## src/rtl/seq_alu_if.sv

```systemverilog
// rtl/seq_alu_if.sv - start/done handshake, operand and result bundle for seq_alu
interface seq_alu_if #(
    parameter int DATA_WIDTH  = 32,
    parameter int SHAMT_WIDTH = 5
) ();
    logic                   start;
    logic [3:0]             ALUOperation;
    logic [DATA_WIDTH-1:0]  A;
    logic [DATA_WIDTH-1:0]  B;
    logic [SHAMT_WIDTH-1:0] shamt;
    logic                   busy;
    logic                   done;
    logic [DATA_WIDTH-1:0]  ALUResult;
    logic                   Zero;
    logic                   Error;

    modport master (
        output start, ALUOperation, A, B, shamt,
        input  busy, done, ALUResult, Zero, Error
    );

    modport slave (
        input  start, ALUOperation, A, B, shamt,
        output busy, done, ALUResult, Zero, Error
    );
endinterface

```

## src/rtl/seq_alu.sv

```systemverilog
// rtl/seq_alu.sv - multi-cycle MIPS ALU with start/done handshake and iterative shifter
// Define SEQ_ALU_BARREL_SHIFT_EN to replace the iterative shifter with a single-cycle barrel shifter.
module seq_alu #(
    parameter int DATA_WIDTH  = 32,
    parameter int SHAMT_WIDTH = 5
) (
    input  logic      clk,
    input  logic      reset,
    seq_alu_if.slave  bus
);
    localparam logic [3:0] OP_AND = 4'b0000;
    localparam logic [3:0] OP_OR  = 4'b0001;
    localparam logic [3:0] OP_NOR = 4'b0010;
    localparam logic [3:0] OP_ADD = 4'b0011;
    localparam logic [3:0] OP_SLL = 4'b0110;
    localparam logic [3:0] OP_SRL = 4'b0111;

    typedef enum logic [1:0] {IDLE, EXEC, SHIFT} state_t;

    state_t                  state;
    state_t                  state_next;
    logic [3:0]              op_q;
    logic [DATA_WIDTH-1:0]   a_q;
    logic [DATA_WIDTH-1:0]   b_q;
    logic [DATA_WIDTH-1:0]   result_q;
    logic                    zero_q;
    logic                    error_q;
    logic                    done_q;
    logic [DATA_WIDTH-1:0]   exec_result;
    logic                    exec_error;
`ifdef SEQ_ALU_BARREL_SHIFT_EN
    logic [SHAMT_WIDTH-1:0]  shamt_q;
`else
    logic [SHAMT_WIDTH-1:0]  cnt_q;
    logic                    is_shift;

    assign is_shift = (bus.ALUOperation == OP_SLL) || (bus.ALUOperation == OP_SRL);
`endif

    assign bus.busy      = (state != IDLE);
    assign bus.done      = done_q;
    assign bus.ALUResult = result_q;
    assign bus.Zero      = zero_q;
    assign bus.Error     = error_q;

    always_ff @(posedge clk or posedge reset) begin
        if (reset) begin
            state <= IDLE;
        end else begin
            state <= state_next;
        end
    end

    always_comb begin
        state_next = state;
        case (state)
            IDLE: begin
                if (bus.start) begin
`ifdef SEQ_ALU_BARREL_SHIFT_EN
                    state_next = EXEC;
`else
                    state_next = is_shift ? SHIFT : EXEC;
`endif
                end
            end
            EXEC: state_next = IDLE;
`ifndef SEQ_ALU_BARREL_SHIFT_EN
            SHIFT: begin
                if (cnt_q == '0) begin
                    state_next = IDLE;
                end
            end
`endif
            default: state_next = IDLE;
        endcase
    end

    // In the iterative build shift codes never reach EXEC, so they fall into the invalid arm there.
    always_comb begin
        exec_result = '0;
        exec_error  = 1'b0;
        case (op_q)
            OP_AND: exec_result = a_q & b_q;
            OP_OR:  exec_result = a_q | b_q;
            OP_NOR: exec_result = ~(a_q | b_q);
            OP_ADD: exec_result = a_q + b_q;
`ifdef SEQ_ALU_BARREL_SHIFT_EN
            OP_SLL: exec_result = b_q << shamt_q;
            OP_SRL: exec_result = b_q >> shamt_q;
`endif
            default: exec_error = 1'b1;
        endcase
    end

    always_ff @(posedge clk or posedge reset) begin
        if (reset) begin
            op_q     <= '0;
            a_q      <= '0;
            b_q      <= '0;
            result_q <= '0;
            zero_q   <= 1'b1;
            error_q  <= 1'b0;
            done_q   <= 1'b0;
`ifdef SEQ_ALU_BARREL_SHIFT_EN
            shamt_q  <= '0;
`else
            cnt_q    <= '0;
`endif
        end else begin
            done_q <= 1'b0;
            case (state)
                IDLE: begin
                    if (bus.start) begin
                        op_q <= bus.ALUOperation;
                        a_q  <= bus.A;
                        b_q  <= bus.B;
`ifdef SEQ_ALU_BARREL_SHIFT_EN
                        shamt_q <= bus.shamt;
`else
                        cnt_q   <= bus.shamt;
`endif
                    end
                end
                EXEC: begin
                    result_q <= exec_result;
                    zero_q   <= (exec_result == '0);
                    error_q  <= exec_error;
                    done_q   <= 1'b1;
                end
`ifndef SEQ_ALU_BARREL_SHIFT_EN
                // b_q doubles as the shift register; op_q[0] selects right (SRL) vs left (SLL).
                SHIFT: begin
                    if (cnt_q == '0) begin
                        result_q <= b_q;
                        zero_q   <= (b_q == '0);
                        error_q  <= 1'b0;
                        done_q   <= 1'b1;
                    end else begin
                        b_q   <= op_q[0] ? (b_q >> 1) : (b_q << 1);
                        cnt_q <= cnt_q - 1'b1;
                    end
                end
`endif
                default: ;
            endcase
        end
    end
endmodule
```

## src/flat_wrapper.sv

```systemverilog
// flat-port wrapper written by rule: the top's interface ports become plain ports
module seq_alu_flat 
#(
    parameter int DATA_WIDTH  = 32,
    parameter int SHAMT_WIDTH = 5
)
  (clk, reset, bus_start, bus_ALUOperation, bus_A, bus_B, bus_shamt, bus_busy, bus_done, bus_ALUResult, bus_Zero, bus_Error);
  seq_alu_if #(.DATA_WIDTH(DATA_WIDTH), .SHAMT_WIDTH(SHAMT_WIDTH)) bus_i ();
  input  logic clk;
  input  logic reset;
  input wire logic [$bits(bus_i.start)-1:0] bus_start;
  input wire logic [$bits(bus_i.ALUOperation)-1:0] bus_ALUOperation;
  input wire logic [$bits(bus_i.A)-1:0] bus_A;
  input wire logic [$bits(bus_i.B)-1:0] bus_B;
  input wire logic [$bits(bus_i.shamt)-1:0] bus_shamt;
  output wire logic [$bits(bus_i.busy)-1:0] bus_busy;
  output wire logic [$bits(bus_i.done)-1:0] bus_done;
  output wire logic [$bits(bus_i.ALUResult)-1:0] bus_ALUResult;
  output wire logic [$bits(bus_i.Zero)-1:0] bus_Zero;
  output wire logic [$bits(bus_i.Error)-1:0] bus_Error;
  assign bus_i.start = bus_start;
  assign bus_i.ALUOperation = bus_ALUOperation;
  assign bus_i.A = bus_A;
  assign bus_i.B = bus_B;
  assign bus_i.shamt = bus_shamt;
  assign bus_busy = bus_i.busy;
  assign bus_done = bus_i.done;
  assign bus_ALUResult = bus_i.ALUResult;
  assign bus_Zero = bus_i.Zero;
  assign bus_Error = bus_i.Error;
  seq_alu #(.DATA_WIDTH(DATA_WIDTH), .SHAMT_WIDTH(SHAMT_WIDTH)) u_core (.clk(clk), .reset(reset), .bus(bus_i));
endmodule
```

## config.mk

```make
export PLATFORM = asap7
export DESIGN_NAME = seq_alu_flat
export DESIGN_NICKNAME = d
export VERILOG_FILES = /design/src/rtl/seq_alu_if.sv /design/src/rtl/seq_alu.sv /design/src/flat_wrapper.sv
export SDC_FILE = /design/constraint.sdc
export NUM_CORES = 1
export LEC_CHECK = 0
export BUFFER_PORTS_ARGS = -buffer_cell BUFx2_ASAP7_75t_R
export CORE_MARGIN = 1
export CORE_UTILIZATION = 50
export CORNER = TC
export CTS_BUF_LIST = BUFx8_ASAP7_75t_R
export DETAILED_ROUTE_END_ITERATION = 10
export PLACE_DENSITY = 0.74
export SLEW_MARGIN = 25
export SYNTH_ARGS = -nofsm -noshare
export SYNTH_HDL_FRONTEND = slang
export SYNTH_SLANG_ARGS = --single-unit
```

## constraint.sdc

```tcl
# times in ps, capacitances in fF
create_clock -name clk -period 510 [get_ports clk]
set_clock_uncertainty 15 [all_clocks]
set_input_delay 0 -clock clk [delete_from_list [all_inputs] [get_ports clk]]
set_output_delay 0 -clock clk [all_outputs]
set_load 1 [all_outputs]
```

==> results of run 1 <==
-- tightest hold or removal path: cells and delay by family --
family                 cells  cell delay [ps]
AO/OA/AOI/OAI              1               16
buffers and inverters      3               51
AND/OR/NAND/NOR            1               25
-- area by class of cell --
type	count	area, µm²
clock buffer	10	1.750
clock inverter	6	0.8602
fill	1449	98.87
inverter	130	5.730
multi-input combinational	765	83.66
sequential	110	41.70
tap	122	3.558
tie	110	4.811
timing repair buffer	426	32.99
-- sequential cells by signal, summed over array words and instances, names as in the netlist --
signal and cells:
u_core.a_q 32, u_core.b_q 32, u_core.bus.ALUResult 32, u_core.bus.Error 1, u_core.bus.Zero 1, u_core.bus.done 1
u_core.cnt_q 5, u_core.op_q 4, u_core.state 2
-- through the flow --
step	TNS (ps)	cell area, µm²	util (%)	std cells
after floorplan	-16.71	143.9	-	1216
after global placement	-18.95	156.3	57.05	1442
after detailed placement	-24.90	156.3	57.05	1442
after CTS	-26.61	175.0	63.87	1678
after global routing	-35.71	175.1	63.91	1679
final	-23.59	175.1	63.91	1679
-- power by group through the flow --
stage          sequential, mW  combinational (mW)  clock (mW)
2_1_floorplan           0.446                1.14           0
3_3_place_gp            0.480                1.31           0
3_5_place_dp            0.482                1.32           0
4_1_cts                 0.476                1.38       0.175
5_1_grt                 0.483                1.45       0.183
6_report                0.476                1.40       0.174
-- kinds of logic (layout without fill, tap and decap cells) --
logic type	after synthesis	count (layout)	share of synthesized area (%)
buffers and inverters	231	572	9.886
other	1	110	0.03145
AOI/OAI and AO/OA	348	348	28.39
and+or+nand+nor	311	311	20.61
DFF	110	110	29.98
xor gates and xnor gates	49	49	5.671
adders and majority gates	57	57	5.430
-- cells in the final DEF (no fill, tap or decap), drive strengths merged, types with 31 or more instances in the layout --
master,instances
AO21,74
BUF,436
DFFASRHQN,110
INV,135
MAJ,56
NAND2,110
OA21,95
OA211,65
OR2,56
OR3,33
TIEHI,110
XOR2,31
-- timing repair --
action | in CTS | in global routing
hold endpoints to repair | 134 | 0
gates resized for setup | 0 | 1
setup buffers | 2 | 1
setup endpoints to repair | 1 | 2
hold buffers | 218 | 0
pin swaps | 6 | 7
-- per-layer routing --
layer	wire [µm]	vias up	part of all wire (%)
M7	0	-	0
M6	0	0	0
M5	69	0	1.9
M4	523	84	14
M3	1832	1016	49
M2	1279	6790	35
M1	-	4596	-
-- final timing paths --
check	startpoint	end	cells past startpoint
max in group asynchronous	reset	u_core.a_q[16]	6
worst max-delay path	u_core.a_q[0]	u_core.bus.Zero	14
min in group asynchronous	reset	u_core.bus.ALUResult[2]	5
worst min-delay path	bus_A[28]	u_core.a_q[28]	5
worst min register to register	u_core.bus.ALUResult[27]	u_core.bus.ALUResult[27]	1
worst max register to register	u_core.a_q[0]	u_core.bus.Zero	14
==> results.json, run 1 <==
{
  "status": "finished, violations left",
  "failed_checks": "setup timing",
  "p_leak_nw": 136.1,
  "grt_usage_pct": 12.84,
  "r2r_slack_ps": -24,
  "clk_pin_slew_worst_paths_ps": 22,
  "syn_avg_cell_area_um2": 0.1256,
  "hold_viol": 0,
  "dp_slack_ps": -24.90,
  "design.die.area_um2": 348.9,
  "async_flop_share_pct": 100.0,
  "cp_max_fo": 2,
  "p_int_mw": 1.161,
  "first_pass_iters": 4,
  "grt_max_degree": 60,
  "yosysWarnings": 1,
  "netlist.area_leader.share_pct": 29.98,
  "grt_pass1_vias": 11050,
  "drt-initial-drc-count": 341,
  "wl_per_cell_um": 2.207,
  "die_y_um": 18.68,
  "cp_slowest_cell": "DFFASRHQNx1",
  "ys_types": 45,
  "ys_seq_elements": 110,
  "finalSetupViolations": 1,
  "slew_headroom_pct": 33.17,
  "cp-end-kind": "flip-flop",
  "vias": 12490,
  "io_buffer_count": 111,
  "cp.required_ps": 535,
  "synth_most_common_cell": "INVx1",
  "drv_slew": 0,
  "wirelength_um": 3705,
  "nNetsFinal": 1629,
  "fmax_mhz": 1874,
  "netlist_instances": 1107,
  "whs_ps": 1.823,
  "grt_pass1_wl_um": 5722,
  "p_sw_uw": 886.0,
  "synth_largest_area_cell": "DFFASRHQNx1",
  "power_frac_comb_pct": 68.2,
  "max_slew.worst_pin.slew_ps": 213.8,
  "path_cells": "NOR2x2 -> FAx1 -> NOR2x1 -> OR3x1 -> OA211x2 -> AOI211x1 -> AND4x1 -> OA211x2 -> AND5x2 -> AND5x1 -> AND5x1 -> AND5x1 -> AND4x1 -> OA22x2",
  "critPathTopFamily": "simple AND/OR/NAND/NOR gates",
  "initial_utilization_pct": 50.77,
  "ys_top_cells_by_area": "DFFASRHQNx1 (30%), OA21x2 (7.0%), NAND2x1 (6.9%), OA211x2 (5.5%), MAJx2 (5.3%)",
  "h-tree-depth": 3,
  "coreArea_um2": 273.9,
  "max_cap_viol_count": 0,
  "switching_share_pct": 43.27,
  "m2_usage_pct": 31.32,
  "finalCritPeriodShare_pct": 104.6,
  "top_usage_layer": "M2",
  "max-clock-path-buffers": 2,
  "critPathLaunchType": "flip-flop",
  "cts_root_buffer": "BUFx8",
  "total_power_mw": 2.047,
  "clockPowerShare_pct": 8.5,
  "vdd_drop_max_mv": 4.704,
  "powerDensity_nw_per_um2": 11700,
  "ant_nets": 0,
  "clock_sinks": 110,
  "drc_errors": 0,
  "io_pins": 112,
  "max_stage_delay_ps": 72,
  "antenna_cells": 0,
  "hp-class": "in -> reg",
  "grtUsagem3_pct": 26.50,
  "critPathKind": "reg -> reg",
  "power_frac_seq_pct": 23.3,
  "grt_setup_unrepaired": "yes",
  "globalplace.congestion": 0.6333,
  "grtUsagem4_pct": 2.707,
  "path_buf_inv": 0,
  "clk_latency_ps": 60,
  "synthToLayoutAreaGrowth_pct": 25.87,
  "synth_common_cells": "INVx1 (130), DFFASRHQNx1 (110), NAND2x1 (109)",
  "fin_ws_ps": -23.59,
  "critical_path_arrival_ps": 559,
  "fin_crit_ps": 533.6,
  "synth-main-ff-cell": "DFFASRHQNx1",
  "cts_buffers": 9,
  "grt_overflow": 0,
  "viasPerCell": 7.437,
  "std_cell_rows": 61,
  "path_common_cell": "AND5x1",
  "dieWidth_um": 18.68,
  "syn_area_um2": 139.1,
  "dp_hpwl_um": 2644,
  "ys_seq_area_share_pct": 29.98,
  "cts_tree": "built",
  "drive_gt1_share_pct": 52.09
}
Power figures use the tool's default switching activity.
==> run 2, diff against run 1 <==
--- a/config.mk
+++ b/config.mk
@@ -11,6 +11,7 @@
 export CORNER = TC
 export CTS_BUF_LIST = BUFx8_ASAP7_75t_R
 export DETAILED_ROUTE_END_ITERATION = 10
+export HOLD_SLACK_MARGIN = 10.0
 export PLACE_DENSITY = 0.74
 export SLEW_MARGIN = 25
 export SYNTH_ARGS = -nofsm -noshare
==> run 2 against run 1 <==
Against the previous run: the flow still finishes with violations (setup timing); worst hold slack better by 10 ps; non-clock buffer count is 15 higher; utilization is 0.40 points higher; register-to-register slack hardly changed; routed wire length is 0.57% higher; setup slack worse by 0.24 ps; sequential share of layout area is 0.15 points lower; via count is 1.1% higher; clock power hardly changed; critical path depth stayed put; global-route usage is 0.14 points higher; fmax hardly changed.
==> results.json, run 2 (synthesized netlist as in run 1, its figures left out) <==
{
  "status": "finished, violations left",
  "failed_checks": "setup timing",
  "wirelength_um": 3726,
  "max_cap_viol_count": 0,
  "grt_max_degree": 53,
  "cts_tree": "built",
  "total_power_mw": 2.055,
  "synthToLayoutAreaGrowth_pct": 26.66,
  "first_pass_iters": 4,
  "cp_slowest_cell": "DFFASRHQNx1",
  "wl_per_cell_um": 2.200,
  "design.die.area_um2": 348.9,
  "nFillCells": 1449,
  "fmax_mhz": 1873,
  "drc_errors": 0,
  "max_slew.worst_pin.slew_ps": 196.7,
  "grt_usage_pct": 12.98,
  "cts_buffers": 9,
  "die_y_um": 18.68,
  "fin_ws_ps": -23.83,
  "layout_commonest_cell": "BUFx2",
  "ant_nets": 0,
  "max_stage_delay_ps": 72,
  "io_buffer_count": 111,
  "dp_hpwl_um": 2644,
  "register_area_um2": 41.70,
  "cp_max_fo": 2,
  "vias": 12620,
  "drv_slew": 0,
  "final_area_um2": 176.2,
  "initial_utilization_pct": 50.77,
  "dieWidth_um": 18.68,
  "path_buf_inv": 0,
  "whs_ps": 12.25,
  "grt_pass1_wl_um": 5782,
  "hp-class": "in -> async",
  "multi_input_area_um2": 83.66,
  "clock_sinks": 110,
  "viasPerCell": 7.449,
  "critical_path_arrival_ps": 558,
  "critPathTopFamily": "simple AND/OR/NAND/NOR gates",
  "path_cells": "NOR2x2 -> FAx1 -> NOR2x1 -> OR3x1 -> OA211x2 -> AOI211x1 -> AND4x1 -> OA211x2 -> AND5x2 -> AND5x1 -> AND5x1 -> AND5x1 -> AND4x1 -> OA22x2",
  "grt_overflow": 0,
  "critPathKind": "reg -> reg",
  "grt_pass1_vias": 11200,
  "hold_viol": 0,
  "finalSetupViolations": 1,
  "slew_headroom_pct": 38.52,
  "io_pins": 112,
  "coreArea_um2": 273.9,
  "h-tree-depth": 3,
  "drive_gt1_share_pct": 52.54,
  "finalCritPeriodShare_pct": 104.7,
  "p_leak_nw": 137.4,
  "final_cell_mix": "BUFx2 (344), INVx1 (128), DFFASRHQNx1 (110), TIEHIx1 (110), NAND2x1 (109)",
  "path_common_cell": "AND5x1",
  "vdd_drop_max_mv": 4.688,
  "cp-end-kind": "flip-flop",
  "cts_root_buffer": "BUFx8",
  "globalplace.congestion": 0.6333,
  "fin_setup_tns_ps": -23.83,
  "cp.required_ps": 535,
  "grt_setup_unrepaired": "yes",
  "max-clock-path-buffers": 2,
  "clk_latency_ps": 60,
  "drt-initial-drc-count": 377,
  "antenna_cells": 0,
  "fin_crit_ps": 533.8,
  "powerDensity_nw_per_um2": 11660,
  "nNetsFinal": 1644,
  "std_cell_rows": 61,
  "dpl-instance-area_um2": 156.3,
  "critPathLaunchType": "flip-flop",
  "clk_pin_slew_worst_paths_ps": 21
}
==> run 2: per-stage QoR <==
stage,instances,setup WS (ps),util [%]
6_report,1694,-23.83,64.31
5_1_grt,1694,-34.90,64.31
4_1_cts,1693,-26.61,64.27
3_5_place_dp,1442,-24.90,57.05
3_3_place_gp,1442,-18.95,57.05
2_1_floorplan,1216,-16.71,-
==> run 2: final timing paths <==
kind                                           from                  endpoint  slack, ps  cells past startpoint
max                                   u_core.a_q[0]           u_core.bus.Zero        -24                     14
min                                           reset  u_core.bus.ALUResult[21]         12                      6
max in group asynchronous                     reset  u_core.bus.ALUResult[23]        349                      7
min reg2reg                u_core.bus.ALUResult[10]  u_core.bus.ALUResult[10]         42                      1
min in group clk                          bus_B[11]            u_core.b_q[11]         12                      6
max reg2reg                           u_core.a_q[0]           u_core.bus.Zero        -24                     14
==> run 2: routing by layer <==
metal  global-route usage [%]  vias to the layer above  wire length [µm]
M1                          -                     4626                 -
M2                      31.34                     6885              1297
M3                      27.22                     1020              1865
M6                          0                        0                 0
M7                          0                        -                 0
M5                      1.909                        0                61
M4                      2.639                       88               502
==> run 2: worst min-delay path: cells and delay by family <==
kind	cells	cell delay, ps
buffers and inverters	6	111
==> run 2: cell type report <==
type	instances	share of cell area [%]
multi-input combinational	765	47.49
tie	110	2.731
tap	122	2.020
inverter	130	3.253
clock buffer	10	0.9932
clock inverter	6	0.4883
timing repair buffer	441	19.35
sequential	110	23.67
==> run 2: what timing repair did <==
item                                   in CTS  in global routing
endpoints found under the hold margin     135                  0
pin swaps                                   6                 10
cloned                                      0                  0
setup buffers                               2                  1
hold buffers                              233                  0
setup endpoints to repair                   1                  2
gates resized for setup                     0                  1
==> run 2: report_power, final <==
part	leakage [nW]	internal (mW)	switching, mW
Combinational	115	0.713	0.691
Clock	3.22	0.0749	0.0994
Sequential	19.5	0.378	0.0987
==> run 3, diff against run 2 <==
--- a/config.mk
+++ b/config.mk
@@ -12,8 +12,9 @@
 export CTS_BUF_LIST = BUFx8_ASAP7_75t_R
 export DETAILED_ROUTE_END_ITERATION = 10
 export HOLD_SLACK_MARGIN = 10.0
-export PLACE_DENSITY = 0.74
-export SLEW_MARGIN = 25
+export PLACE_DENSITY = 0.76
+export REMOVE_ABC_BUFFERS = 1
+export SLEW_MARGIN = 0
 export SYNTH_ARGS = -nofsm -noshare
 export SYNTH_HDL_FRONTEND = slang
 export SYNTH_SLANG_ARGS = --single-unit
==> run 3 against run 2 <==
Against the previous run: combinational power barely moved; the run still ends with setup timing unresolved; highest routed layer is now M6; cell area is 0.98% higher; routed wire length is 1.3% lower; flip-flop and latch count stayed put.
==> results.json, run 3 (synthesized netlist as in run 1, its figures left out) <==
{
  "status": "finished, violations left",
  "failed_checks": "setup timing",
  "grt_overflow": 0,
  "cp_slowest_cell": "DFFASRHQNx1",
  "grt_usage_pct": 12.84,
  "io_buffer_count": 111,
  "path_common_cell": "AND5x1",
  "powerDensity_nw_per_um2": 11580,
  "vias": 12580,
  "power_frac_comb_pct": 68.8,
  "final_cell_mix": "BUFx2 (348), INVx1 (128), DFFASRHQNx1 (110), TIEHIx1 (110), NAND2x1 (109)",
  "dp_slack_ps": -35.25,
  "cts_buffers": 9,
  "switching_share_pct": 42.85,
  "drive_gt1_share_pct": 53.05,
  "cts_root_buffer": "BUFx8",
  "crit_start": "u_core.b_q[0]",
  "drc_errors": 0,
  "hold-path-cell-count": 7,
  "hp-start": "bus_shamt[3]",
  "max-clock-path-buffers": 2,
  "grt_setup_unrepaired": "yes",
  "fin_util_pct": 64.94,
  "rr_startpoint": "u_core.b_q[0]",
  "design.die.area_um2": 348.9,
  "cp.required_ps": 537,
  "drv_slew": 0,
  "grt_pass1_wl_um": 5715,
  "io_pins": 112,
  "clockPowerShare_pct": 8.4,
  "fin_setup_tns_ps": -24.12,
  "path_cells": "NOR2x1 -> FAx1 -> NOR2x1 -> OR3x1 -> OA211x2 -> AOI211x1 -> AND4x1 -> OA211x2 -> AND5x2 -> AND5x1 -> AND5x1 -> AND5x1 -> AND4x1 -> OA22x2",
  "critical_path_arrival_ps": 561,
  "finalCritPeriodShare_pct": 104.7,
  "max_cap_viol_count": 0,
  "holdPathEnd": "u_core.cnt_q[3]",
  "grt_max_degree": 53,
  "fin_cells": 1713,
  "path_depth": 14,
  "clk_latency_ps": 61,
  "cp-end-kind": "flip-flop",
  "critPathKind": "reg -> reg",
  "synthToLayoutAreaGrowth_pct": 27.90,
  "critPathTopFamily": "simple AND/OR/NAND/NOR gates",
  "slew_headroom_pct": 48.01,
  "hp-class": "in -> reg",
  "initial_utilization_pct": 50.77,
  "cts_tree": "built",
  "clk_pin_slew_worst_paths_ps": 25,
  "nNetsFinal": 1663,
  "finalSetupViolations": 1,
  "wl_per_cell_um": 2.147,
  "p_int_mw": 1.177,
  "dieWidth_um": 18.68,
  "viasPerCell": 7.344,
  "critPathLaunchType": "flip-flop",
  "antenna_cells": 0,
  "r2r_slack_ps": -24,
  "hold_viol": 0,
  "fin_crit_ps": 534.1,
  "fin_ws_ps": -24.12,
  "fmax_mhz": 1872,
  "post-place-cells": 1458,
  "dpl-instance-area_um2": 157.4,
  "power_frac_seq_pct": 22.8,
  "std_cell_rows": 61,
  "ant_nets": 0,
  "p_leak_nw": 138.8,
  "max_stage_delay_ps": 67,
  "grt_pass1_vias": 11380,
  "nFillCells": 1425,
  "globalplace.congestion": 0.6506,
  "coreArea_um2": 273.9,
  "vdd_drop_max_mv": 5.023,
  "wirelength_um": 3677,
  "worst_r2r_path_depth": 14,
  "layout_commonest_cell": "BUFx2",
  "dp_hpwl_um": 2561,
  "path_buf_inv": 0,
  "r2r_end": "u_core.bus.Zero",
  "clock_sinks": 110,
  "final_area_um2": 177.9,
  "p_sw_uw": 882.4,
  "die_y_um": 18.68,
  "first_pass_iters": 7,
  "h-tree-depth": 3,
  "cp_max_fo": 2,
  "drt-initial-drc-count": 362,
  "max_slew.worst_pin.slew_ps": 166.4
}
[run 3: changes by cell type in the layout (fill, tap and decap cells not counted)]
cell,before,now
CKINVDCx6p67,0,2
INVx3,1,3
NOR2x2,1,0
INVx6,3,0
INVx4,1,0
BUFx3,88,107
BUFx6f,9,5
BUFx2,344,348
NOR2x1,15,16
[run 3: timing repair]
| item | CTS | global route |
|---|---|---|
| hold endpoints to repair | 141 | 0 |
| pin swaps | 15 | 12 |
| hold buffers | 237 | 0 |
| setup endpoints to repair | 1 | 3 |
| resized for setup | 1 | 1 |
| setup buffers | 2 | 1 |
| gates cloned | 0 | 0 |
[run 3: layout make-up]
type / instances / area, µm² / area share, %
Multi-Input combinational cell: 765 / 83.60 / 47.00
Sequential cell: 110 / 41.70 / 23.44
Timing Repair Buffer: 460 / 35.46 / 19.93
Inverter: 130 / 5.730 / 3.221
Tie cell: 110 / 4.811 / 2.705
Tap cell: 122 / 3.558 / 2.000
Clock buffer: 10 / 1.750 / 0.9836
Clock inverter: 6 / 1.268 / 0.7131
[run 3: power groups by stage]
| stage | Clock, mW | Combinational [mW] | Sequential, mW |
|---|---|---|---|
| after global placement | 0 | 1.33 | 0.473 |
| after global routing | 0.180 | 1.47 | 0.476 |
| final | 0.172 | 1.42 | 0.470 |
| after floorplan | 0 | 0.967 | 0.550 |
| after CTS | 0.174 | 1.40 | 0.469 |
| after detailed placement | 0 | 1.34 | 0.475 |
[run 3: metal layers]
layer	wire (µm)	global-route usage (%)	part of all wire, %
M5	75	2.015	2.0
M7	0	0	0
M2	1226	29.14	33
M3	1887	27.71	51
M6	3	0	0.082
M4	484	3.489	13
[run 3: worst register-to-register path: stages (launching register included)]
cell and delay (ps):
DFFASRHQNx1 67, NOR2x1 24, FAx1 52, NOR2x1 15
OR3x1 29, OA211x2 37, AOI211x1 17, AND4x1 33
OA211x2 29, AND5x2 32, AND5x1 37, AND5x1 37
AND5x1 40, AND4x1 29, OA22x2 22
[run 3: how the worst max path moves through the flow]
| stage | to | slack [ps] |
|---|---|---|
| after global routing | u_core.bus.Zero | -40 |
| after global placement | u_core.bus.Zero | -29 |
| after detailed placement | u_core.bus.Zero | -35 |
| final | u_core.bus.Zero | -24 |
| after CTS | u_core.bus.Zero | -28 |
| after floorplan | u_core.bus.Zero | -443 |
[run 3: through the flow]
| stage | hold WS (ps) | power, mW |
|---|---|---|
| floorplan | -7.245 | 1.517 |
| global placement | 11.09 | 1.806 |
| detailed placement | 11.43 | 1.815 |
| CTS | 10.15 | 2.043 |
| global route | 10.35 | 2.125 |
| finish | 11.40 | 2.059 |
